This run uses the ASAP7 PDK with modified .lib files. The gates' delay, capacitance and power values were changed, so the results differ from those of the original ASAP7. The other PDK files (.lef, .gds, wire RC) are unchanged.

[src/rtl/load_store_unit_pkg.sv]
// lsu_pkg: funct3 encodings, FSM state type and funct3 legality check for the load/store unit
package lsu_pkg;
  localparam logic [2:0] F3_B  = 3'b000;
  localparam logic [2:0] F3_H  = 3'b001;
  localparam logic [2:0] F3_W  = 3'b010;
  localparam logic [2:0] F3_BU = 3'b100;
  localparam logic [2:0] F3_HU = 3'b101;
  typedef enum logic [1:0] {IDLE, RD, CAP, WR} lsu_state_t;
  function automatic logic f3_illegal(input logic we, input logic [2:0] f3);
    return we ? !(f3 inside {F3_B, F3_H, F3_W}) : (f3 inside {3'b011, 3'b110, 3'b111});
  endfunction
endpackage

[src/rtl/load_store_unit_if.sv]
// load_store_unit_if: core request/response and word-memory signals; slave = LSU, master = core plus memory
interface load_store_unit_if #(parameter int ADDR_W = 14, parameter int XLEN = 32);
  logic              req;
  logic              we;
  logic [2:0]        funct3;
  logic [31:0]       addr;
  logic [XLEN-1:0]   wdata;
  logic              busy;
  logic              done;
  logic [XLEN-1:0]   rdata;
  logic              fault;
  logic              mem_read;
  logic              mem_write;
  logic [ADDR_W-1:0] mem_address;
  logic [XLEN-1:0]   mem_write_data;
  logic [XLEN-1:0]   mem_read_data;
  modport slave (
    input  req, we, funct3, addr, wdata, mem_read_data,
    output busy, done, rdata, fault, mem_read, mem_write, mem_address, mem_write_data
  );
  modport master (
    output req, we, funct3, addr, wdata, mem_read_data,
    input  busy, done, rdata, fault, mem_read, mem_write, mem_address, mem_write_data
  );
endinterface

[src/rtl/load_store_unit_align.sv]
// lsu_align: lane extraction with sign/zero extension for loads and byte/halfword merge for stores
module lsu_align import lsu_pkg::*; #(
  parameter int XLEN = 32
) (
  input  logic [2:0]      i_funct3,
  input  logic [1:0]      i_addr,
  input  logic [XLEN-1:0] i_mem_word,
  input  logic [XLEN-1:0] i_wdata,
  output logic [XLEN-1:0] o_load,
  output logic [XLEN-1:0] o_merged
);
  logic [7:0]  w_byte;
  logic [15:0] w_half;
  logic        w_sext;
  always_comb begin
    w_byte   = i_mem_word[{i_addr, 3'b000} +: 8];
    w_half   = i_mem_word[{i_addr[1], 4'b0000} +: 16];
    w_sext   = ~i_funct3[2];
    o_load   = i_funct3[1:0] == F3_B[1:0] ? {{(XLEN-8){w_byte[7] & w_sext}}, w_byte} :
               i_funct3[1:0] == F3_H[1:0] ? {{(XLEN-16){w_half[15] & w_sext}}, w_half} : i_mem_word;
    o_merged = i_mem_word;
    if (i_funct3[1:0] == F3_B[1:0]) o_merged[{i_addr, 3'b000} +: 8] = i_wdata[7:0];
    else if (i_funct3[1:0] == F3_H[1:0]) o_merged[{i_addr[1], 4'b0000} +: 16] = i_wdata[15:0];
    else o_merged = i_wdata;
  end
endmodule

[src/rtl/load_store_unit.sv]
// load_store_unit: RV32I byte-addressed load/store FSM over a word memory (ports clk, reset, bus slave; LSU_MISALIGN_TRAP_EN makes misaligned H/W accesses fault)
module load_store_unit import lsu_pkg::*; #(
  parameter int ADDR_W = 14,
  parameter int XLEN   = 32
) (
  input logic clk,
  input logic reset,
  load_store_unit_if.slave bus
);
  lsu_state_t        r_state, w_next;
  logic              r_we;
  logic [2:0]        r_f3;
  logic [ADDR_W+1:0] r_addr;
  logic [XLEN-1:0]   r_wword;
  logic [XLEN-1:0]   r_rdata;
  logic              r_done;
  logic              r_fault;
  logic              w_misalign;
  logic              w_fault;
  logic [XLEN-1:0]   w_load;
  logic [XLEN-1:0]   w_merged;
`ifdef LSU_MISALIGN_TRAP_EN
  assign w_misalign = (bus.funct3[1:0] == F3_H[1:0] && bus.addr[0]) ||
                      (bus.funct3 == F3_W && bus.addr[1:0] != 2'b00);
`else
  assign w_misalign = 1'b0;
`endif
  assign w_fault = f3_illegal(bus.we, bus.funct3) | w_misalign;
  lsu_align #(.XLEN(XLEN)) u_align (
    .i_funct3  (r_f3),
    .i_addr    (r_addr[1:0]),
    .i_mem_word(bus.mem_read_data),
    .i_wdata   (r_wword),
    .o_load    (w_load),
    .o_merged  (w_merged)
  );
  always_ff @(posedge clk or posedge reset)
    if (reset) r_state <= IDLE;
    else r_state <= w_next;
  always_comb begin
    w_next = r_state == RD  ? CAP :
             r_state == CAP ? (r_we ? WR : IDLE) :
             r_state == WR  ? IDLE :
             !bus.req || w_fault ? IDLE :
             (bus.we && bus.funct3 == F3_W) ? WR : RD;
  end
  always_ff @(posedge clk or posedge reset) begin
    if (reset) begin
      r_we    <= 1'b0;
      r_f3    <= '0;
      r_addr  <= '0;
      r_wword <= '0;
      r_rdata <= '0;
      r_done  <= 1'b0;
      r_fault <= 1'b0;
    end else begin
      r_done  <= 1'b0;
      r_fault <= 1'b0;
      if (r_state == IDLE && bus.req) begin
        r_we    <= bus.we;
        r_f3    <= bus.funct3;
        r_addr  <= bus.addr[ADDR_W+1:0];
        r_wword <= bus.wdata;
        if (w_fault) begin
          r_done  <= 1'b1;
          r_fault <= 1'b1;
          if (!bus.we) r_rdata <= '0;
        end
      end
      if (r_state == CAP && r_we) r_wword <= w_merged;
      if (r_state == CAP && !r_we) begin
        r_rdata <= w_load;
        r_done  <= 1'b1;
      end
      if (r_state == WR) r_done <= 1'b1;
    end
  end
  always_comb begin
    bus.busy           = r_state != IDLE;
    bus.mem_read       = r_state == RD;
    bus.mem_write      = r_state == WR;
    bus.mem_address    = r_addr[ADDR_W+1:2];
    bus.mem_write_data = r_wword;
    bus.rdata          = r_rdata;
    bus.done           = r_done;
    bus.fault          = r_fault;
  end
endmodule

[src/flat_wrapper.sv]
// flat-port wrapper written by rule: the top's interface ports become plain ports
module load_store_unit_flat import lsu_pkg::*;
#(
  parameter int ADDR_W = 14,
  parameter int XLEN   = 32
)
  (clk, reset, bus_req, bus_we, bus_funct3, bus_addr, bus_wdata, bus_mem_read_data, bus_busy, bus_done, bus_rdata, bus_fault, bus_mem_read, bus_mem_write, bus_mem_address, bus_mem_write_data);
  load_store_unit_if #(.ADDR_W(ADDR_W), .XLEN(XLEN)) bus_i ();
  input logic clk;
  input logic reset;
  input wire logic [$bits(bus_i.req)-1:0] bus_req;
  input wire logic [$bits(bus_i.we)-1:0] bus_we;
  input wire logic [$bits(bus_i.funct3)-1:0] bus_funct3;
  input wire logic [$bits(bus_i.addr)-1:0] bus_addr;
  input wire logic [$bits(bus_i.wdata)-1:0] bus_wdata;
  input wire logic [$bits(bus_i.mem_read_data)-1:0] bus_mem_read_data;
  output wire logic [$bits(bus_i.busy)-1:0] bus_busy;
  output wire logic [$bits(bus_i.done)-1:0] bus_done;
  output wire logic [$bits(bus_i.rdata)-1:0] bus_rdata;
  output wire logic [$bits(bus_i.fault)-1:0] bus_fault;
  output wire logic [$bits(bus_i.mem_read)-1:0] bus_mem_read;
  output wire logic [$bits(bus_i.mem_write)-1:0] bus_mem_write;
  output wire logic [$bits(bus_i.mem_address)-1:0] bus_mem_address;
  output wire logic [$bits(bus_i.mem_write_data)-1:0] bus_mem_write_data;
  assign bus_i.req = bus_req;
  assign bus_i.we = bus_we;
  assign bus_i.funct3 = bus_funct3;
  assign bus_i.addr = bus_addr;
  assign bus_i.wdata = bus_wdata;
  assign bus_i.mem_read_data = bus_mem_read_data;
  assign bus_busy = bus_i.busy;
  assign bus_done = bus_i.done;
  assign bus_rdata = bus_i.rdata;
  assign bus_fault = bus_i.fault;
  assign bus_mem_read = bus_i.mem_read;
  assign bus_mem_write = bus_i.mem_write;
  assign bus_mem_address = bus_i.mem_address;
  assign bus_mem_write_data = bus_i.mem_write_data;
  load_store_unit #(.ADDR_W(ADDR_W), .XLEN(XLEN)) u_core (.clk(clk), .reset(reset), .bus(bus_i));
endmodule
[config.mk]
export PLATFORM = asap7
export DESIGN_NAME = load_store_unit_flat
export DESIGN_NICKNAME = d
export VERILOG_FILES = /design/src/rtl/load_store_unit_pkg.sv /design/src/rtl/load_store_unit_if.sv /design/src/rtl/load_store_unit_align.sv /design/src/rtl/load_store_unit.sv /design/src/flat_wrapper.sv
export SDC_FILE = /design/constraint.sdc
export NUM_CORES = 1
export LEC_CHECK = 0
export BC_NLDM_LIB_FILES = /design/modified/asap7sc7p5t_AO_RVT_FF_nldm_211120.lib /design/modified/asap7sc7p5t_INVBUF_RVT_FF_nldm_220122.lib /design/modified/asap7sc7p5t_OA_RVT_FF_nldm_211120.lib /design/modified/asap7sc7p5t_SIMPLE_RVT_FF_nldm_211120.lib /design/modified/asap7sc7p5t_SEQ_RVT_FF_nldm_220123.lib
export BUFFER_PORTS_ARGS = -buffer_cell BUFx2_ASAP7_75t_R
export CORE_MARGIN = 0.75
export CORE_UTILIZATION = 40
export CORNER = BC
export DETAILED_ROUTE_END_ITERATION = 10
export GPL_TIMING_DRIVEN = 0
export HOLD_SLACK_MARGIN = 8.0
export PLACE_DENSITY = 0.69
export SYNTH_ARGS = -nofsm -noshare
export SYNTH_HDL_FRONTEND = slang
export SYNTH_SLANG_ARGS = --single-unit
[constraint.sdc]
# times in ps, capacitances in fF
create_clock -name clk -period 282 [get_ports clk]
set_clock_uncertainty 15 [all_clocks]
set_input_delay 0 -clock clk [delete_from_list [all_inputs] [get_ports clk]]
set_output_delay 0 -clock clk [all_outputs]
set_load 5 [all_outputs]
[asap7_excerpts/config.mk]
# Some lines of asap7/config.mk
# The design's config.mk overrides what is set with ?=.
export DONT_USE_CELLS          = *x1p*_ASAP7* *xp*_ASAP7*
export DONT_USE_CELLS          += SDF* ICG*
export IO_PLACER_H             ?= M4
export IO_PLACER_V             ?= M5
export MIN_ROUTING_LAYER       ?= M2
export MIN_CLK_ROUTING_LAYER   ?= M4
export MAX_ROUTING_LAYER       ?= M7
[asap7_excerpts/tech.lef]
# Some lines of asap7/lef/asap7_tech_1x_201209.lef
LAYER M2
  TYPE ROUTING ;
  DIRECTION HORIZONTAL ;
  WIDTH 0.018 ;
  PITCH 0.045 0.036 ;
END M2
LAYER M3
  TYPE ROUTING ;
  DIRECTION VERTICAL ;
  PITCH 0.036 ;
  WIDTH 0.018 ;
END M3
LAYER M4
  TYPE ROUTING ;
  DIRECTION HORIZONTAL ;
  PITCH 0.048 ;
  WIDTH 0.024 ;
END M4
LAYER M5
  TYPE ROUTING ;
  DIRECTION VERTICAL ;
  PITCH 0.048 ;
  WIDTH 0.024 ;
END M5
LAYER M6
  TYPE ROUTING ;
  DIRECTION HORIZONTAL ;
  PITCH 0.064 ;
  WIDTH 0.032 ;
END M6
LAYER M7
  TYPE ROUTING ;
  DIRECTION VERTICAL ;
  PITCH 0.064 ;
  WIDTH 0.032 ;
  TYPE ROUTING ;
  DIRECTION VERTICAL ;
END M7
# Some lines of asap7/lef/asap7sc7p5t_28_R_1x_220121a.lef
SITE asap7sc7p5t
  CLASS CORE ;
  SIZE 0.054 BY 0.270 ;
END asap7sc7p5t
[asap7_excerpts/setRC.tcl]
# Some lines of asap7/setRC.tcl
# Resistance in kohm and capacitance in fF, per um of wire. Final timing uses extracted values instead.
set_layer_rc -layer M2 -resistance 4.62311E-02 -capacitance 1.84542E-01
set_layer_rc -layer M3 -resistance 3.63251E-02 -capacitance 1.53955E-01
set_layer_rc -layer M4 -resistance 2.03083E-02 -capacitance 1.89434E-01
set_layer_rc -layer M5 -resistance 1.93005E-02 -capacitance 1.71593E-01
set_layer_rc -layer M6 -resistance 1.18619E-02 -capacitance 1.76146E-01
set_layer_rc -layer M7 -resistance 1.25311E-02 -capacitance 1.47030E-01
set_wire_rc -signal -resistance 3.23151E-02 -capacitance 1.73323E-01
set_wire_rc -clock -resistance 5.13971E-02 -capacitance 1.44549E-01
[asap7_excerpts/modified/cells.lib]
/* Modified .lib (not the original ASAP7 values) */
/* Excerpt of the modified library that the flow read. It holds, for a selection of cell families,
   the type with the most instances after synthesis of run 1. It also covers part of the worst setup
   path after layout of run 1. Delay tables are given for some arcs of that path, cut to the rows
   and columns near its slews and loads. Of an arc's conditions, only those that set its delay on
   the path are kept. Further tables are examples, with their first few index points only. All files
   have the units and conditions of the first. Everything else is left out. */
/* /design/modified/asap7sc7p5t_AO_RVT_FF_nldm_211120.lib (modified) */
library (asap7sc7p5t_AO_RVT_FF_nldm_211120) {
  delay_model : table_lookup;
  capacitive_load_unit (1,ff);
  leakage_power_unit : "1pW";
  time_unit : "1ps";
  voltage_unit : "1V";
  input_threshold_pct_fall : 50;
  input_threshold_pct_rise : 50;
  nom_voltage : 0.77;
  output_threshold_pct_fall : 50;
  output_threshold_pct_rise : 50;
  slew_lower_threshold_pct_fall : 10;
  slew_lower_threshold_pct_rise : 10;
  slew_upper_threshold_pct_fall : 90;
  slew_upper_threshold_pct_rise : 90;
  lu_table_template (delay_template_7x7_x1) {
    variable_1 : input_net_transition;
    variable_2 : total_output_net_capacitance;
  }
  power_lut_template (power_template_7x7_x1) {
    variable_1 : input_transition_time;
    variable_2 : total_output_net_capacitance;
  }
  cell (AO21x1_ASAP7_75t_R) {
    area : 0.08748;
    leakage_power () {
      value : 114.001;
    }
    pin (Y) {
      direction : output;
      function : "(A1 * A2) + (B)";
      max_capacitance : 46.08;
      internal_power () {
        related_pin : "B";
        when : "(!A1 * !A2)";
        rise_power (power_template_7x7_x1) {
          index_1 ("5, 10");
          index_2 ("0.72, 1.44, 2.88");
          values ( \
            "0.090931, 0.0952088, 0.0989186", \
            "0.0865649, 0.0900849, 0.0939247" \
          );
        }
      }
    }
    pin (A1) {
      direction : input;
      capacitance : 0.558007;
    }
    pin (A2) {
      direction : input;
      capacitance : 0.570756;
    }
    pin (B) {
      direction : input;
      capacitance : 0.571017;
    }
  }
  cell (AOI21x1_ASAP7_75t_R) {
    area : 0.11664;
    pin (Y) {
      direction : output;
      function : "(!A1 * !B) + (!A2 * !B)";
      max_capacitance : 23.04;
      timing () {
        related_pin : "B";
        timing_sense : negative_unate;
        timing_type : combinational;
        when : "(A1 * !A2)";
        cell_rise (delay_template_7x7_x1) {
          index_1 ("5, 10, 20");
          index_2 ("0.72, 1.44");
          values ( \
            "4.92326, 6.15569", \
            "5.87898, 7.12569", \
            "7.4388, 9.00555" \
          );
        }
      }
    }
    pin (A1) {
      direction : input;
      capacitance : 1.11581;
    }
    pin (A2) {
      direction : input;
      capacitance : 0.980793;
    }
    pin (B) {
      direction : input;
      capacitance : 1.11746;
    }
  }
  cell (AOI221x1_ASAP7_75t_R) {
    area : 0.20412;
    pin (Y) {
      direction : output;
      function : "(!A1 * !B1 * !C) + (!A1 * !B2 * !C) + (!A2 * !B1 * !C) + (!A2 * !B2 * !C)";
      max_capacitance : 46.08;
      timing () {
        related_pin : "C";
        timing_sense : negative_unate;
        timing_type : combinational;
        when : "(A1 * !A2 * B1 * !B2)";
        cell_fall (delay_template_7x7_x1) {
          index_1 ("20, 40");
          index_2 ("0.72, 1.44");
          values ( \
            "7.6284, 9.79667", \
            "9.91848, 12.6396" \
          );
        }
      }
    }
    pin (A1) {
      direction : input;
      capacitance : 0.878097;
    }
    pin (A2) {
      direction : input;
      capacitance : 0.836738;
    }
    pin (B1) {
      direction : input;
      capacitance : 0.880252;
    }
    pin (B2) {
      direction : input;
      capacitance : 0.843478;
    }
    pin (C) {
      direction : input;
      capacitance : 0.858007;
    }
  }
}
/* /design/modified/asap7sc7p5t_INVBUF_RVT_FF_nldm_220122.lib (modified) */
library (asap7sc7p5t_INVBUF_RVT_FF_nldm_211120) {
  lu_table_template (delay_template_7x7_x1) {
    variable_1 : input_net_transition;
    variable_2 : total_output_net_capacitance;
  }
  power_lut_template (power_template_7x7_x1) {
    variable_1 : input_transition_time;
    variable_2 : total_output_net_capacitance;
  }
  cell (BUFx2_ASAP7_75t_R) {
    area : 0.0729;
    leakage_power () {
      value : 93.9369;
    }
    pin (Y) {
      direction : output;
      function : "A";
      max_capacitance : 92.16;
      timing () {
        related_pin : "A";
        timing_sense : positive_unate;
        timing_type : combinational;
        cell_fall (delay_template_7x7_x1) {
          index_1 ("5, 10, 20");
          index_2 ("1.44, 2.88");
          values ( \
            "10.0463, 11.7041", \
            "11.2747, 12.9338", \
            "13.6189, 15.2845" \
          );
        }
      }
    }
    pin (A) {
      direction : input;
      capacitance : 0.571272;
    }
  }
  cell (BUFx3_ASAP7_75t_R) {
    area : 0.08748;
    pin (Y) {
      direction : output;
      function : "A";
      max_capacitance : 92.16;
      timing () {
        related_pin : "A";
        timing_sense : positive_unate;
        timing_type : combinational;
        cell_rise (delay_template_7x7_x1) {
          index_1 ("20, 40, 80");
          index_2 ("5.76, 11.52");
          values ( \
            "15.2958, 19.2439", \
            "18.0454, 22.0627", \
            "21.6517, 25.6843" \
          );
        }
      }
    }
    pin (A) {
      direction : input;
      capacitance : 0.686578;
    }
  }
  cell (INVx1_ASAP7_75t_R) {
    area : 0.04374;
    leakage_power () {
      value : 44.0319;
    }
    pin (Y) {
      direction : output;
      function : "!A";
      max_capacitance : 46.08;
      timing () {
        related_pin : "A";
        timing_sense : negative_unate;
        timing_type : combinational;
        cell_rise (delay_template_7x7_x1) {
          index_1 ("20, 40, 80");
          index_2 ("1.44, 2.88");
          values ( \
            "8.7815, 12.2165", \
            "11.6935, 16.2949", \
            "15.8006, 21.9344" \
          );
        }
      }
      internal_power () {
        related_pin : "A";
        rise_power (power_template_7x7_x1) {
          index_1 ("5, 10");
          index_2 ("0.72, 1.44");
          values ( \
            "0.10928, 0.112548", \
            "0.105218, 0.107185" \
          );
        }
      }
    }
    pin (A) {
      direction : input;
      capacitance : 0.492276;
    }
  }
}
/* /design/modified/asap7sc7p5t_OA_RVT_FF_nldm_211120.lib (modified) */
library (asap7sc7p5t_OA_RVT_FF_nldm_211120) {
  lu_table_template (delay_template_7x7_x1) {
    variable_1 : input_net_transition;
    variable_2 : total_output_net_capacitance;
  }
  cell (OA21x2_ASAP7_75t_R) {
    area : 0.10206;
    leakage_power () {
      value : 149.175;
    }
    pin (Y) {
      direction : output;
      function : "(A1 * B) + (A2 * B)";
      max_capacitance : 92.16;
      timing () {
        related_pin : "A1";
        timing_sense : positive_unate;
        timing_type : combinational;
        cell_rise (delay_template_7x7_x1) {
          index_1 ("5, 10, 20");
          index_2 ("1.44, 2.88, 5.76");
          values ( \
            "13.4131, 15.5833, 19.3007", \
            "14.6664, 16.8371, 20.5516", \
            "17.0694, 19.2177, 22.9247" \
          );
        }
      }
    }
    pin (A1) {
      direction : input;
      capacitance : 0.482318;
    }
    pin (A2) {
      direction : input;
      capacitance : 0.505822;
    }
    pin (B) {
      direction : input;
      capacitance : 0.49633;
    }
  }
}
/* /design/modified/asap7sc7p5t_SIMPLE_RVT_FF_nldm_211120.lib (modified) */
library (asap7sc7p5t_SIMPLE_RVT_FF_nldm_250407) {
  lu_table_template (delay_template_7x7) {
    variable_1 : input_net_transition;
    variable_2 : total_output_net_capacitance;
  }
  cell (AND2x2_ASAP7_75t_R) {
    area : 0.08748;
    cell_leakage_power : 76.7672;
    leakage_power () {
      value : 76.7672;
    }
    pin (Y) {
      direction : output;
      function : "(A * B)";
      max_capacitance : 92.16;
    }
    pin (A) {
      direction : input;
      capacitance : 0.486353;
    }
    pin (B) {
      direction : input;
      capacitance : 0.496229;
    }
  }
  cell (AND3x1_ASAP7_75t_R) {
    area : 0.08748;
    pin (Y) {
      direction : output;
      function : "(A * B * C)";
      max_capacitance : 46.08;
      timing () {
        related_pin : "B";
        timing_sense : positive_unate;
        timing_type : combinational;
        cell_rise (delay_template_7x7) {
          index_1 ("10, 20");
          index_2 ("2.88, 5.76");
          values ( \
            "23.7781, 31.4602", \
            "25.5869, 33.2659" \
          );
        }
      }
    }
    pin (A) {
      direction : input;
      capacitance : 0.561857;
    }
    pin (B) {
      direction : input;
      capacitance : 0.526704;
    }
    pin (C) {
      direction : input;
      capacitance : 0.555059;
    }
  }
  cell (NAND2x1_ASAP7_75t_R) {
    area : 0.08748;
    cell_leakage_power : 60.6089;
    leakage_power () {
      value : 60.6089;
    }
    pin (Y) {
      direction : output;
      function : "(!A) + (!B)";
      max_capacitance : 46.08;
      timing () {
        related_pin : "A";
        timing_sense : negative_unate;
        timing_type : combinational;
        cell_rise (delay_template_7x7) {
          index_1 ("5, 10");
          index_2 ("0.72, 1.44, 2.88");
          values ( \
            "7.83249, 9.85477, 13.7858", \
            "9.48792, 11.5223, 15.4801" \
          );
        }
      }
    }
    pin (A) {
      direction : input;
      capacitance : 1.03582;
    }
    pin (B) {
      direction : input;
      capacitance : 1.03733;
    }
  }
  cell (NOR2x1_ASAP7_75t_R) {
    area : 0.08748;
    cell_leakage_power : 32.111;
    leakage_power () {
      value : 32.111;
    }
    pin (Y) {
      direction : output;
      function : "(!A * !B)";
      max_capacitance : 46.08;
      timing () {
        related_pin : "A";
        timing_sense : negative_unate;
        timing_type : combinational;
        cell_rise (delay_template_7x7) {
          index_1 ("5, 10, 20");
          index_2 ("0.72, 1.44, 2.88");
          values ( \
            "3.98137, 5.08985, 7.25789", \
            "4.69651, 5.84037, 8.01925", \
            "5.61784, 6.98163, 9.40273" \
          );
        }
      }
    }
    pin (A) {
      direction : input;
      capacitance : 1.13302;
    }
    pin (B) {
      direction : input;
      capacitance : 1.14836;
    }
  }
  cell (OR3x1_ASAP7_75t_R) {
    area : 0.08748;
    cell_leakage_power : 94.6487;
    leakage_power () {
      value : 94.6487;
    }
    pin (Y) {
      direction : output;
      function : "(A) + (B) + (C)";
      max_capacitance : 46.08;
      timing () {
        related_pin : "A";
        timing_sense : positive_unate;
        timing_type : combinational;
        cell_rise (delay_template_7x7) {
          index_1 ("5, 10");
          index_2 ("0.72, 1.44, 2.88");
          values ( \
            "6.49059, 7.84297, 10.3778", \
            "7.40493, 8.75901, 11.2987" \
          );
        }
      }
    }
    pin (A) {
      direction : input;
      capacitance : 0.483734;
    }
    pin (B) {
      direction : input;
      capacitance : 0.453758;
    }
    pin (C) {
      direction : input;
      capacitance : 0.478238;
    }
  }
  cell (TIEHIx1_ASAP7_75t_R) {
    area : 0.04374;
    cell_leakage_power : 1.13295;
    leakage_power () {
      value : 1.13295;
    }
    pin (H) {
      direction : output;
      function : "1";
    }
  }
}
/* /design/modified/asap7sc7p5t_SEQ_RVT_FF_nldm_220123.lib (modified) */
library (asap7sc7p5t_SEQ_RVT_FF_nldm_220123) {
  lu_table_template (delay_template_7x7) {
    variable_1 : input_net_transition;
    variable_2 : total_output_net_capacitance;
  }
  power_lut_template (passive_power_template_7x1) {
    variable_1 : input_transition_time;
  }
  cell (DFFASRHQNx1_ASAP7_75t_R) {
    area : 0.37908;
    leakage_power () {
      value : 123.936;
    }
    pin (QN) {
      direction : output;
      function : "IQN";
      max_capacitance : 46.08;
      timing () {
        related_pin : "CLK";
        timing_sense : non_unate;
        timing_type : rising_edge;
        cell_fall (delay_template_7x7) {
          index_1 ("10, 20");
          index_2 ("5.76, 11.52, 23.04");
          values ( \
            "50.9739, 64.6449, 89.0287", \
            "53.4424, 67.111, 91.4901" \
          );
        }
      }
    }
    pin (CLK) {
      direction : input;
      capacitance : 0.402522;
      internal_power () {
        when : "(!D * !RESETN * !SETN * !QN)";
        rise_power (passive_power_template_7x1) {
          index_1 ("5, 10");
          values ( \
            "0.30105, 0.296694" \
          );
        }
      }
    }
    pin (D) {
      direction : input;
      capacitance : 0.498743;
    }
    pin (RESETN) {
      direction : input;
      capacitance : 0.642327;
    }
    pin (SETN) {
      direction : input;
      capacitance : 0.931568;
    }
    ff (IQN,IQNN) {
      clear : "!SETN";
      clocked_on : "CLK";
      next_state : "!D";
      preset : "!RESETN";
    }
  }
}
Results with the modified .lib:
# --- Use of the excerpt's cells after synthesis of run 1 ---
synth_cell_usage:
  columns: ["cell", "n", "total_area_um2"]
  rows:
  - ["INVx1", 90, 3.937]
  - ["DFFASRHQNx1", 88, 33.359]
  - ["AO21x1", 69, 6.036]
  - ["BUFx2", 46, 3.353]
  - ["OA21x2", 37, 3.776]
  - ["AND2x2", 37, 3.237]
  - ["OR3x1", 22, 1.925]
  - ["NAND2x1", 14, 1.225]
  - ["AOI21x1", 10, 1.166]
  - ["AOI221x1", 8, 1.633]
  - ["AND3x1", 8, 0.700]
  - ["BUFx3", 4, 0.350]
  - ["NOR2x1", 4, 0.350]
  - ["TIEHIx1", 1, 0.044]
  - ["other types (17)", 110, 14.711]
  - ["all cells", 548, 75.801]

# --- Worst setup path after layout of run 1, arc by arc ---
# Loads are pin plus wire capacitance. Wire resistance can move a delay away from a plain table lookup.
layout_launch:
  path_type: "register -> register"
  launch_clock_arrival_ps: 35.5
layout_arcs:
  columns: ["cell", "pins", "edges", "wire_delay_in_ps", "in_slew_ps", "load_cap_fF", "arc_delay_ps", "out_arrival_ps"]
  rows:
  - ["DFFASRHQNx1", "CLK->QN", "rise->fall", 0.0, 14.0, 6.35, 52.9, 88.4]
  - ["INVx1", "A->Y", "fall->rise", 1.2, 40.0, 1.93, 13.2, 102.7]
  - ["AND3x1", "B->Y", "rise->rise", 0.1, 16.5, 5.18, 30.7, 133.6]
  - ["AO32x1", "A2->Y", "rise->rise", 0.4, 35.0, 0.77, 14.4, 148.4]
  - ["BUFx2", "A->Y", "rise->rise", 0.1, 6.6, 7.65, 16.1, 164.6]
  - ["BUFx3", "A->Y", "rise->rise", 0.5, 20.5, 11.45, 18.1, 183.1]
  - ["AOI221x1", "C->Y", "rise->fall", 2.6, 22.4, 0.65, 7.7, 193.4]
  - ["BUFx2", "A->Y", "fall->fall", 0.0, 13.9, 1.10, 11.7, 205.2]
  - ["BUFx2", "A->Y", "fall->fall", 0.2, 4.8, 1.20, 9.7, 215.1]
  - ["BUFx2", "A->Y", "fall->fall", 0.2, 4.8, 1.32, 9.8, 225.1]
  - ["AOI21x1", "B->Y", "fall->rise", 0.1, 5.0, 0.75, 5.0, 230.2]
  - ["BUFx2", "A->Y", "rise->rise", 0.1, 7.8, 0.69, 9.4, 239.6]
  - ["BUFx2", "A->Y", "rise->rise", 0.1, 4.1, 0.84, 8.7, 248.4]
layout_capture:
  t_arrival_ps: 248.4
  t_required_ps: 292.0
  path_slack_ps: 43.5

Results with the modified .lib:
==> impl_metrics.csv, run 1 <==
group,metric,value,unit
placement,place_area,95.2,um^2
power_and_ir_drop,ir_worst_vdd,6.59,mV
global_routing,grt_max_degree,68,
power_and_ir_drop,p_leak,68.6,nW
setup_path,worstPathMaxFanout,10,
global_routing,grt_first_pass_wirelength,3590,um
synthesis,synth.yosys.seq_area_share,44.0,%
sta,fin_hold_ws,-12.2,ps
cts,cts_made_buffers,9,
cts,clkSlewWorstSetupHoldPaths,15,ps
sta,rsz0062_at_grt,"no",
power_and_ir_drop,powerDensity,27300,nW/um^2
sta,fmax,4.19,GHz
setup_path,path_class,"reg2reg",
sta,tightestPinTransition,75.1,ps
setup_path,cp_data_required_time,292,ps
setup_path,crit_chain,"INVx1 > AND3x1 > AO32x1 > BUFx2 > BUFx3 > AOI221x1 > BUFx2 > BUFx2 > BUFx2 > AOI21x1 > BUFx2 > BUFx2",
setup_path,max_stage_delay,53,ps
layout,antennaDiodeCount,0,
floorplanning,start_util,40.9,%
cts,postCtsSetupBuffers,0,
cts,htreeDepth,3,
placement,gp_congestion,0.626,
floorplanning,io_pins,186,
global_routing,grt-ovfl-total,0,
drt,drt_first_pass_iters,4,
sta,slew_violations,0,
setup_path,end_kind,"flop",
drt,drc,0,
placement,dp_slack,95.1,ps
setup_path,cp_common_cell,"BUFx2",
floorplanning,core,185,um^2
cts,cts-root-buf,"BUFx4",
sta,slew-limit-headroom,76.5,%
placement,io_buffers,169,
cts,cts_tree,"done",
cts,clock-sinks,88,
drt,postRouteAntennaNets,0,
cts,cts.repair.resized,0,
layout,area_delta_synth_final,67.6,%
layout,nets,1328,
layout,drive_gt1_share,61.5,%
min_path,worst_hold_path_type,"in2reg",
job,max-cap-violations,0,
cts,cts_buffer_depth,2,
drt,vias_per_cell,6.67,
synthesis,synthCells,548,
synthesis,synthTopCellsByArea,"DFFASRHQNx1 44%, AO21x1 8.0%, AO221x1 6.9%",
synthesis,netlist_area,75.8,um^2
sta,fin_ws,43.5,ps
drt,wl_per_cell,2.07,um
synthesis,synth_top_area_cell,"DFFASRHQNx1",
setup_path,worst-path-buf-inv,8,
sta,setup_viol,0,
sta,hold_violations,18,
synthesis,yosys_warnings,1,
status,status,"finished, violations left",
global_routing,grt_usage,12.4,%
synthesis,synth_seq_cells,88,
cts,clk_latency,36,ps
synthesis,yosysUniqueCellTypes,31,
drt,via_count,8870,
cts,ctsHoldBuffers,187,
drt,wl,2750,um
sta,tns,0,ps
setup_path,cpMaxStageDelayCell,"DFFASRHQNx1",
floorplanning,rows,50,
floorplanning,die_w,15.3,um
setup_path,worst_ep_arrival_time,248,ps
global_routing,grt_pass1_vias,7122,
setup_path,crit_family,"buffers and inverters",
sta,fin_crit_sh,84.6,%
floorplanning,die_height,15.3,um
layout,design_area,127,um^2
drt,drtIter0Drc,286,
synthesis,synth_area_per_cell,0.138,um^2
synthesis,synth.top_cell.area_share,44.0,%
floorplanning,dieArea,233,um^2
placement,dpl.hpwl,1740,um
setup_path,critical_path.startpoint_type,"flop",
status,violations,"negative hold slack",
sta,period_needed,238,ps
[area by class of cell]
| type | count | area [um^2] |
|---|---|---|
| Buffer | 51 | 3.85 |
| Tie cell | 88 | 3.85 |
| Sequential cell | 88 | 33.4 |
| Fill cell | 877 | 58.1 |
| Timing Repair Buffer | 579 | 42.5 |
| Clock buffer | 10 | 1.06 |
| Clock inverter | 6 | 1.01 |
| Multi-Input combinational cell | 318 | 34.6 |
| Tap cell | 100 | 2.92 |
| Inverter | 90 | 3.95 |
[cells in the mapped netlist]
library cell / instances
OR4x1: 1
AO221x2: 10
AO22x1: 7
DFFASRHQNx1: 88
AND3x1: 8
AND2x2: 37
BUFx2: 46
AND2x4: 1
OAI22x1: 8
TIEHIx1: 1
AND4x1: 2
INVx1: 90
AND5x1: 1
AO32x1: 8
AOI22x1: 1
BUFx6f: 1
NOR2x1: 4
AO221x1: 36
AO21x1: 69
BUFx3: 4
OA22x2: 1
AO222x2: 1
OA21x2: 37
OA211x2: 20
OR2x2: 2
AOI21x1: 10
NAND2x1: 14
OAI21x1: 9
OR3x1: 22
AO21x2: 1
AOI221x1: 8
[worst register-to-register path, delay by kind of cell (launching register included)]
family | cells | stage delay (ps)
AOI/OAI and AO/OA | 3 | 30
buffers and inverters | 8 | 99
DFF | 1 | 53
and+or+nand+nor | 1 | 31
[metrics by stage]
stage          std cells  total power (W)  hold slack [ps]  utilization [%]
3_3_place_gp         904          0.00260            -6.31             51.2
2_1_floorplan        635          0.00218            -16.3                -
4_1_cts             1108          0.00311            -34.6             59.9
5_1_grt             1330          0.00358            -15.1             68.6
6_report            1330          0.00347            -12.2             68.6
3_5_place_dp         905          0.00263            -7.85             51.4
[worst paths after layout]
check                                                                from  slack [ps]  cells past startpoint                                        end
worst max-delay path                          u_core.r_state[1]$_DFF_PP0_          44                     12   u_core.bus.mem_write_data[1]$_DFFE_PP0P_
worst min-delay path                                bus_mem_read_data[17]         -12                      5           u_core.bus.rdata[17]$_DFFE_PP0P_
worst max register to register                u_core.r_state[1]$_DFF_PP0_          44                     12   u_core.bus.mem_write_data[1]$_DFFE_PP0P_
worst min register to register  u_core.bus.mem_write_data[22]$_DFFE_PP0P_          26                      2  u_core.bus.mem_write_data[22]$_DFFE_PP0P_
max in group asynchronous                                           reset         184                     10  u_core.bus.mem_write_data[13]$_DFFE_PP0P_
min in group asynchronous                                           reset          13                      9  u_core.bus.mem_write_data[20]$_DFFE_PP0P_
[registers in the layout, indices dropped and copies added, names as in the netlist]
register and cells:
u_core.bus.fault 1, u_core.r_f3 3, u_core.r_state 2, u_core.r_we 1
u_core.bus.mem_write_data 32, u_core.r_addr 16, u_core.bus.done 1, u_core.bus.rdata 32
[report_power, final]
| part | internal, W | switching, W |
|---|---|---|
| Clock | 0.0000915 | 0.000156 |
| Combinational | 0.00108 | 0.00131 |
| Sequential | 0.000721 | 0.000106 |
| Total | 0.00189 | 0.00157 |
[per-layer routing]
layer / up-vias / wire length [um] / track usage (%)
M6: 0 / 0 / 0
M5: 2 / 154 / 3.94
M3: 916 / 1410 / 25.5
M2: 4573 / 803 / 27.7
M4: 179 / 384 / 3.28
M7: - / 0 / 0
M1: 3200 / - / -
[layout by cell type (no fill, tap or decap), types with 4 or more instances in the layout]
cell | synthesis | final
AND2x2 | 37 | 37
AND3x1 | 8 | 8
AO21x1 | 69 | 69
AO221x1 | 36 | 36
AO221x2 | 10 | 10
AO22x1 | 7 | 7
AO32x1 | 8 | 8
AOI21x1 | 10 | 10
AOI221x1 | 8 | 8
BUFx2 | 46 | 624
BUFx3 | 4 | 4
BUFx4 | 0 | 9
DFFASRHQNx1 | 88 | 88
INVx1 | 90 | 89
NAND2x1 | 14 | 14
NOR2x1 | 4 | 4
OA211x2 | 20 | 20
OA21x2 | 37 | 37
OAI21x1 | 9 | 9
OAI22x1 | 8 | 8
OR3x1 | 22 | 22
TIEHIx1 | 1 | 88
[cells by family after synthesis]
logic type | after synthesis | share of synthesized area [%]
compound gates | 226 | 34.9
flops | 88 | 44.0
buf+inv | 141 | 10.3
simple gates | 92 | 10.8
other cells | 1 | 0.0577
Note: power is estimated with default switching activity, not from simulation.
==> run 2, diff against run 1 <==
--- a/config.mk
+++ b/config.mk
@@ -5,6 +5,7 @@
 export SDC_FILE = /design/constraint.sdc
 export NUM_CORES = 1
 export LEC_CHECK = 0
+export ABC_AREA = 1
 export BC_NLDM_LIB_FILES = /design/modified/asap7sc7p5t_AO_RVT_FF_nldm_211120.lib /design/modified/asap7sc7p5t_INVBUF_RVT_FF_nldm_220122.lib /design/modified/asap7sc7p5t_OA_RVT_FF_nldm_211120.lib /design/modified/asap7sc7p5t_SIMPLE_RVT_FF_nldm_211120.lib /design/modified/asap7sc7p5t_SEQ_RVT_FF_nldm_220123.lib
 export BUFFER_PORTS_ARGS = -buffer_cell BUFx2_ASAP7_75t_R
 export CORE_MARGIN = 0.75
@@ -13,7 +14,7 @@
 export DETAILED_ROUTE_END_ITERATION = 10
 export GPL_TIMING_DRIVEN = 0
 export HOLD_SLACK_MARGIN = 8.0
-export PLACE_DENSITY = 0.69
+export PLACE_DENSITY = 0.67
 export SYNTH_ARGS = -nofsm -noshare
 export SYNTH_HDL_FRONTEND = slang
 export SYNTH_SLANG_ARGS = --single-unit
==> constraint.sdc (replaced) <==
# times in ps, capacitances in fF
create_clock -name clk -period 240 [get_ports clk]
set_clock_uncertainty 15 [all_clocks]
set_input_delay 0 -clock clk [delete_from_list [all_inputs] [get_ports clk]]
set_output_delay 0 -clock clk [all_outputs]
set_load 5 [all_outputs]
Results with the modified .lib:
==> impl_metrics.csv, run 2 <==
group,metric,value,unit
status,status,"finished, violations left",
setup_path,worstSetupEndpoint,"u_core.bus.mem_write_data[1]$_DFFE_PP0P_",
cts,cts-root-buf,"BUFx4",
global_routing,grt_pass1_vias,8531,
min_path,worst_hold_path_type,"in2reg",
cts,postCtsSetupBuffers,0,
layout,antennaDiodeCount,0,
placement,dp_slack,64.6,ps
drt,vias_per_cell,5.95,
global_routing,grt_usage,11.0,%
setup_path,crit_chain,"INVx1 > NOR2x1 > INVx1 > NOR2x1 > INVx1 > BUFx3 > BUFx3 > NOR2x1 > BUFx2 > AOI22x1 > BUFx2 > BUFx2 > BUFx2 > AOI21x1 > BUFx2 > BUFx2",
global_routing,grt-ovfl-total,0,
floorplanning,core,241,um^2
synthesis,netlist_area,98.6,um^2
setup_path,critical_path.startpoint_type,"flop",
cts,htreeDepth,3,
global_routing,grt-busiest-layer,"M2",
cts,cts_made_buffers,9,
setup_path,end_kind,"flop",
sta,tightestPinTransition,130,ps
setup_path,r2r-start,"u_core.r_state[0]$_DFF_PP0_",
sta,period_needed,226,ps
layout,final_cell_mix,"747 x BUFx2, 187 x INVx1, 131 x NOR2x1",
setup_path,r2r_cells,16,
setup_path,crit_path_start,"u_core.r_state[0]$_DFF_PP0_",
cts,clk_latency,38,ps
layout,design_area,161,um^2
placement,place_area,118,um^2
sta,slew_violations,0,
layout,area_delta_synth_final,62.9,%
layout,nets,1739,
layout,fillers,1198,
drt,drt_first_pass_iters,2,
placement,dpl.hpwl,1990,um
synthesis,synth_seq_cells,88,
floorplanning,rows,57,
sta,slew-limit-headroom,59.3,%
cts,cts_buffer_depth,2,
cts,cts_tree,"done",
job,max-cap-violations,0,
synthesis,ys.flop_type,"DFFASRHQNx1",
sta,rsz0062_at_grt,"no",
sta,hold_violations,8,
setup_path,cp_data_required_time,250,ps
synthesis,synth.top_cell.area_share,33.8,%
cts,clock-sinks,88,
sta,fin_crit_sh,94.2,%
floorplanning,start_util,40.9,%
sta,fmax,4.42,GHz
synthesis,synth_area_per_cell,0.119,um^2
setup_path,crit_family,"buffers and inverters",
synthesis,synthTopCellsByArea,"DFFASRHQNx1 34%, AOI21x1 14%, NOR2x1 12%",
synthesis,netlist_top_cells_count,"188 x INVx1, 131 x NOR2x1, 117 x AOI21x1",
global_routing,grtUsagem3,22.8,%
setup_path,cpMaxStageDelayCell,"DFFASRHQNx1",
setup_path,r2r_end,"u_core.bus.mem_write_data[1]$_DFFE_PP0P_",
status,violations,"negative hold slack",
setup_path,worst_ep_arrival_time,237,ps
setup_path,cp_common_cell,"BUFx2",
floorplanning,die_w,17.2,um
floorplanning,io_pins,186,
sta,tns,0,ps
sta,fin_hold_ws,-13.5,ps
synthesis,synthCells,827,
global_routing,use_m4,2.55,%
sta,fin_ws,13.8,ps
setup_path,max_stage_delay,47,ps
drt,drc,0,
floorplanning,die_height,17.2,um
drt,drtIter0Drc,200,
synthesis,synthMostInstantiatedCell,"INVx1",
synthesis,yosysUniqueCellTypes,25,
drt,wl_per_cell,1.77,um
global_routing,m2_usage,25.7,%
sta,setup_viol,0,
placement,gp_congestion,0.602,
power_and_ir_drop,ir_worst_vdd,11.3,mV
floorplanning,dieArea,296,um^2
power_and_ir_drop,p_leak,82.2,nW
global_routing,grt_first_pass_wirelength,4190,um
cts,clkSlewWorstSetupHoldPaths,18,ps
synthesis,synth_top_area_cell,"DFFASRHQNx1",
power_and_ir_drop,powerDensity,31800,nW/um^2
synthesis,yosys_warnings,1,
drt,postRouteAntennaNets,0,
drt,wl,3100,um
setup_path,path_class,"reg2reg",
setup_path,r2r_slack,14,ps
setup_path,worstPathMaxFanout,10,
synthesis,synth.yosys.seq_area_share,33.8,%
global_routing,grt_max_degree,56,
drt,via_count,10400,
setup_path,cp.depth,16,
layout,final_common_cell,"BUFx2",
placement,io_buffers,169,
layout,drive_gt1_share,50.6,%
setup_path,worst-path-buf-inv,11,
synthesis,async_reset_ff_share,100,%
-- run 2: what timing repair did --
item                                   4_1_cts  5_1_grt
endpoints found under the hold margin      156      137
resized for setup                            0        0
hold buffers                               245      296
-- run 2: area by class of cell --
type                       count  area [um^2]  area share [%]
buffer                        61         5.06            3.15
clock buffer                   9        0.919           0.572
clock inverter                 7         1.87            1.16
inverter                     194         8.68            5.40
multi-input combinational    483         51.5            32.1
sequential                    88         33.4            20.8
tap                          114         3.32            2.07
tie                           88         3.85            2.40
timing repair buffer         711         52.1            32.4
-- run 2: worst min-delay path: cells and delay by family --
family                 cells  cell delay, ps
AO/OA/AOI/OAI              3              15
buffers and inverters      4              34
-- run 2: worst min path at each step --
stage	end	slack, ps	startpoint	cells past startpoint
3_3_place_gp	u_core.r_addr[9]$_DFFE_PP0P_	-7	bus_addr[9]	2
4_1_cts	u_core.bus.rdata[0]$_DFFE_PP0P_	-35	bus_mem_read_data[16]	5
3_5_place_dp	u_core.r_addr[7]$_DFFE_PP0P_	-7	bus_addr[7]	2
5_1_grt	u_core.bus.mem_write_data[6]$_DFFE_PP0P_	-13	bus_mem_read_data[6]	7
2_1_floorplan	u_core.bus.mem_write_data[23]$_DFFE_PP0P_	-16	bus_wdata[23]	2
6_report	u_core.bus.mem_write_data[12]$_DFFE_PP0P_	-14	bus_mem_read_data[12]	7
-- run 2: power by group --
part	switching (W)	internal (W)
Sequential	0.000171	0.000829
Clock	0.000206	0.000102
Combinational	0.00233	0.00147
-- run 2: through the flow --
stage | power [W] | utilization, % | cells
finish | 0.00511 | 66.7 | 1755
global route | 0.00530 | 66.7 | 1755
CTS | 0.00467 | 57.7 | 1459
detailed placement | 0.00395 | 49.1 | 1198
global placement | 0.00393 | 49.0 | 1197
floorplan | 0.00338 | - | 914
-- run 2: logic make-up (layout without fill, tap and decap cells) --
kind of cell	after synthesis	in the layout	share of synthesized area (%)
other	1	88	0.0443
AO/OA/AOI/OAI	273	273	32.8
flip-flops	88	88	33.8
buffers and inverters	255	982	13.9
AND/OR/NAND/NOR	210	210	19.4
-- run 2: layer usage --
metal,vias up,wire length [um]
M5,2,115
M3,745,1590
M7,-,0
M6,0,0
M2,5462,1050
M1,4084,-
M4,149,343
==> run 3, diff against run 2 <==
--- a/config.mk
+++ b/config.mk
@@ -5,16 +5,15 @@
 export SDC_FILE = /design/constraint.sdc
 export NUM_CORES = 1
 export LEC_CHECK = 0
-export ABC_AREA = 1
 export BC_NLDM_LIB_FILES = /design/modified/asap7sc7p5t_AO_RVT_FF_nldm_211120.lib /design/modified/asap7sc7p5t_INVBUF_RVT_FF_nldm_220122.lib /design/modified/asap7sc7p5t_OA_RVT_FF_nldm_211120.lib /design/modified/asap7sc7p5t_SIMPLE_RVT_FF_nldm_211120.lib /design/modified/asap7sc7p5t_SEQ_RVT_FF_nldm_220123.lib
 export BUFFER_PORTS_ARGS = -buffer_cell BUFx2_ASAP7_75t_R
 export CORE_MARGIN = 0.75
-export CORE_UTILIZATION = 40
+export CORE_UTILIZATION = 53
 export CORNER = BC
 export DETAILED_ROUTE_END_ITERATION = 10
 export GPL_TIMING_DRIVEN = 0
 export HOLD_SLACK_MARGIN = 8.0
-export PLACE_DENSITY = 0.67
+export PLACE_DENSITY = 0.86
 export SYNTH_ARGS = -nofsm -noshare
 export SYNTH_HDL_FRONTEND = slang
 export SYNTH_SLANG_ARGS = --single-unit
Results with the modified .lib:
==> impl_metrics.csv, run 3 (same netlist as run 1, synthesis figures left out) <==
group,metric,value,unit
layout,drive_gt1_share,61.4,%
drt,routed.top_layer,"M7",
drt,via_count,9724,
layout,final_cell_mix,"621 x BUFx2, 91 x INVx1, 88 x DFFASRHQNx1, 88 x TIEHIx1, 69 x AO21x1",
cts,clk_latency,36,ps
drt,vias_per_cell,7.38,
sta,tns,0,ps
cts,htreeDepth,3,
drt,drt_first_pass_iters,4,
drt,wl_per_cell,2.49,um
sta,fmax,4.25,GHz
setup_path,crit_path_start,"u_core.r_state[1]$_DFF_PP0_",
cts,cts_made_buffers,9,
placement,gp_congestion,0.619,
placement,numPlacedInstances,895,
layout,fin_cells,1317,
floorplanning,die_w,13.5,um
global_routing,grt_pass1_vias,7560,
drt,drt-m2-wl,738,um
sta,slew_violations,0,
setup_path,crit_chain,"INVx1 > AND3x1 > AO32x1 > BUFx2 > BUFx3 > AOI221x1 > BUFx2 > BUFx2 > BUFx2 > AOI21x1 > BUFx2",
drt,wl,3270,um
power_and_ir_drop,ir_worst_vdd,8.48,mV
floorplanning,start_util,53.5,%
job,max-cap-violations,0,
global_routing,grt_first_pass_wirelength,3720,um
min_path,holdPathStages,5,
drt,m4_wirelength,606,um
placement,dp_slack,53.6,ps
global_routing,grt_usage,16.6,%
cts,clock-sinks,88,
layout,antennaDiodeCount,0,
sta,tightestPinTransition,59.4,ps
layout,design_area,127,um^2
setup_path,cp_data_required_time,249,ps
status,violations,"negative hold slack",
floorplanning,die_height,13.5,um
placement,dpl.hpwl,1600,um
layout,area_delta_synth_final,67.0,%
setup_path,r2r-start,"u_core.r_state[1]$_DFF_PP0_",
setup_path,critical_path.startpoint_type,"flop",
sta,rsz0062_at_grt,"no",
status,status,"finished, violations left",
layout,utilization,89.3,%
setup_path,r2r_cells,11,
setup_path,path_class,"reg2reg",
drt,postRouteAntennaNets,0,
floorplanning,rows,44,
min_path,whs_endpoint,"u_core.bus.rdata[23]$_DFFE_PP0P_",
cts,postCtsSetupBuffers,0,
cts,clkSlewWorstSetupHoldPaths,20,ps
drt,drtIter0Drc,281,
placement,place_area,95.4,um^2
floorplanning,dieArea,181,um^2
setup_path,cpMaxStageDelayCell,"DFFASRHQNx1",
floorplanning,core,142,um^2
sta,fin_hold_ws,-13.3,ps
sta,hold_violations,17,
setup_path,worstPathMaxFanout,10,
layout,fillers,420,
setup_path,end_kind,"flop",
setup_path,max_stage_delay,53,ps
cts,cts_buffer_depth,2,
sta,fin_ws,4.90,ps
layout,final_common_cell,"BUFx2",
min_path,min_from,"bus_mem_read_data[23]",
sta,setup_viol,0,
cts,cts-root-buf,"BUFx4",
drt,route.m3.wl,1640,um
sta,period_needed,235,ps
setup_path,r2r_end,"u_core.bus.mem_write_data[0]$_DFFE_PP0P_",
min_path,worst_hold_path_type,"in2reg",
cts,cts_tree,"done",
global_routing,grt_max_degree,32,
layout,nets,1327,
drt,drc,0,
setup_path,worst_ep_arrival_time,245,ps
placement,io_buffers,169,
sta,slew-limit-headroom,81.4,%
setup_path,r2r_slack,5,ps
power_and_ir_drop,p_leak,69.0,nW
floorplanning,io_pins,186,
sta,fin_crit_sh,98.0,%
setup_path,cp_common_cell,"BUFx2",
global_routing,grt-ovfl-total,0,
power_and_ir_drop,powerDensity,33100,nW/um^2
## run 3: changes by cell type in the layout (fill, tap and decap cells not counted), moves of 22 or more
cell and change:
AO21x1 +30, OR3x1 +22, AO221x1 +36, NOR2x1 -127
OAI21x1 -63, NAND2x1 -30, AOI21x1 -107, INVx1 -96
OA21x2 +27, BUFx2 -126
## run 3: report_power, final
group          switching (W)  internal [W]  total [W]
registers           0.000138      0.000847   0.000985
clock network       0.000179      0.000123   0.000302
logic                0.00164       0.00126    0.00290
total                0.00196       0.00223    0.00419
## run 3: area by class of cell
type / count / area (um^2) / share of cell area (%)
Timing Repair Buffer: 578 / 42.8 / 33.8
Clock inverter: 4 / 0.321 / 0.253
Clock buffer: 12 / 1.30 / 1.02
Sequential cell: 88 / 33.4 / 26.3
Buffer: 51 / 3.85 / 3.04
Multi-Input combinational cell: 318 / 34.6 / 27.3
Inverter: 90 / 3.94 / 3.11
Tie cell: 88 / 3.85 / 3.04
Tap cell: 88 / 2.57 / 2.03
## run 3: timing repair
item | 4_1_cts | 5_1_grt
gates resized for setup | 0 | 0
hold endpoints to repair | 176 | 87
hold buffers | 184 | 222
## run 3: through the flow
step	total power, W	hold WS (ps)
after floorplan	0.00256	-16.3
after global placement	0.00303	-6.24
after detailed placement	0.00307	-7.87
after CTS	0.00363	-33.9
after global routing	0.00426	-12.6
final	0.00419	-13.3
## run 3: routing by layer
layer,vias to the layer above,global-route usage (%)
M7,-,0
M3,1494,35.9
M5,25,6.49
M1,3198,-
M6,4,0
M4,365,5.80
M2,4638,32.6
## run 3: worst max-delay path by stage
stage / slack [ps] / cells after the start / end
2_1_floorplan: 70 / 7 / u_core.bus.mem_write_data[0]$_DFFE_PP0P_
5_1_grt: 1 / 11 / u_core.bus.mem_write_data[0]$_DFFE_PP0P_
3_3_place_gp: 57 / 7 / u_core.bus.mem_write_data[0]$_DFFE_PP0P_
6_report: 5 / 11 / u_core.bus.mem_write_data[0]$_DFFE_PP0P_
4_1_cts: 35 / 9 / u_core.bus.mem_write_data[0]$_DFFE_PP0P_
3_5_place_dp: 54 / 7 / u_core.bus.mem_write_data[0]$_DFFE_PP0P_
## run 3: worst max-delay path: cells and delay by family (launching register included)
kind,cells,cell delay (ps)
AO/OA/AOI/OAI,3,28
buffers and inverters,7,91
flip-flops,1,53
AND/OR/NAND/NOR,1,33
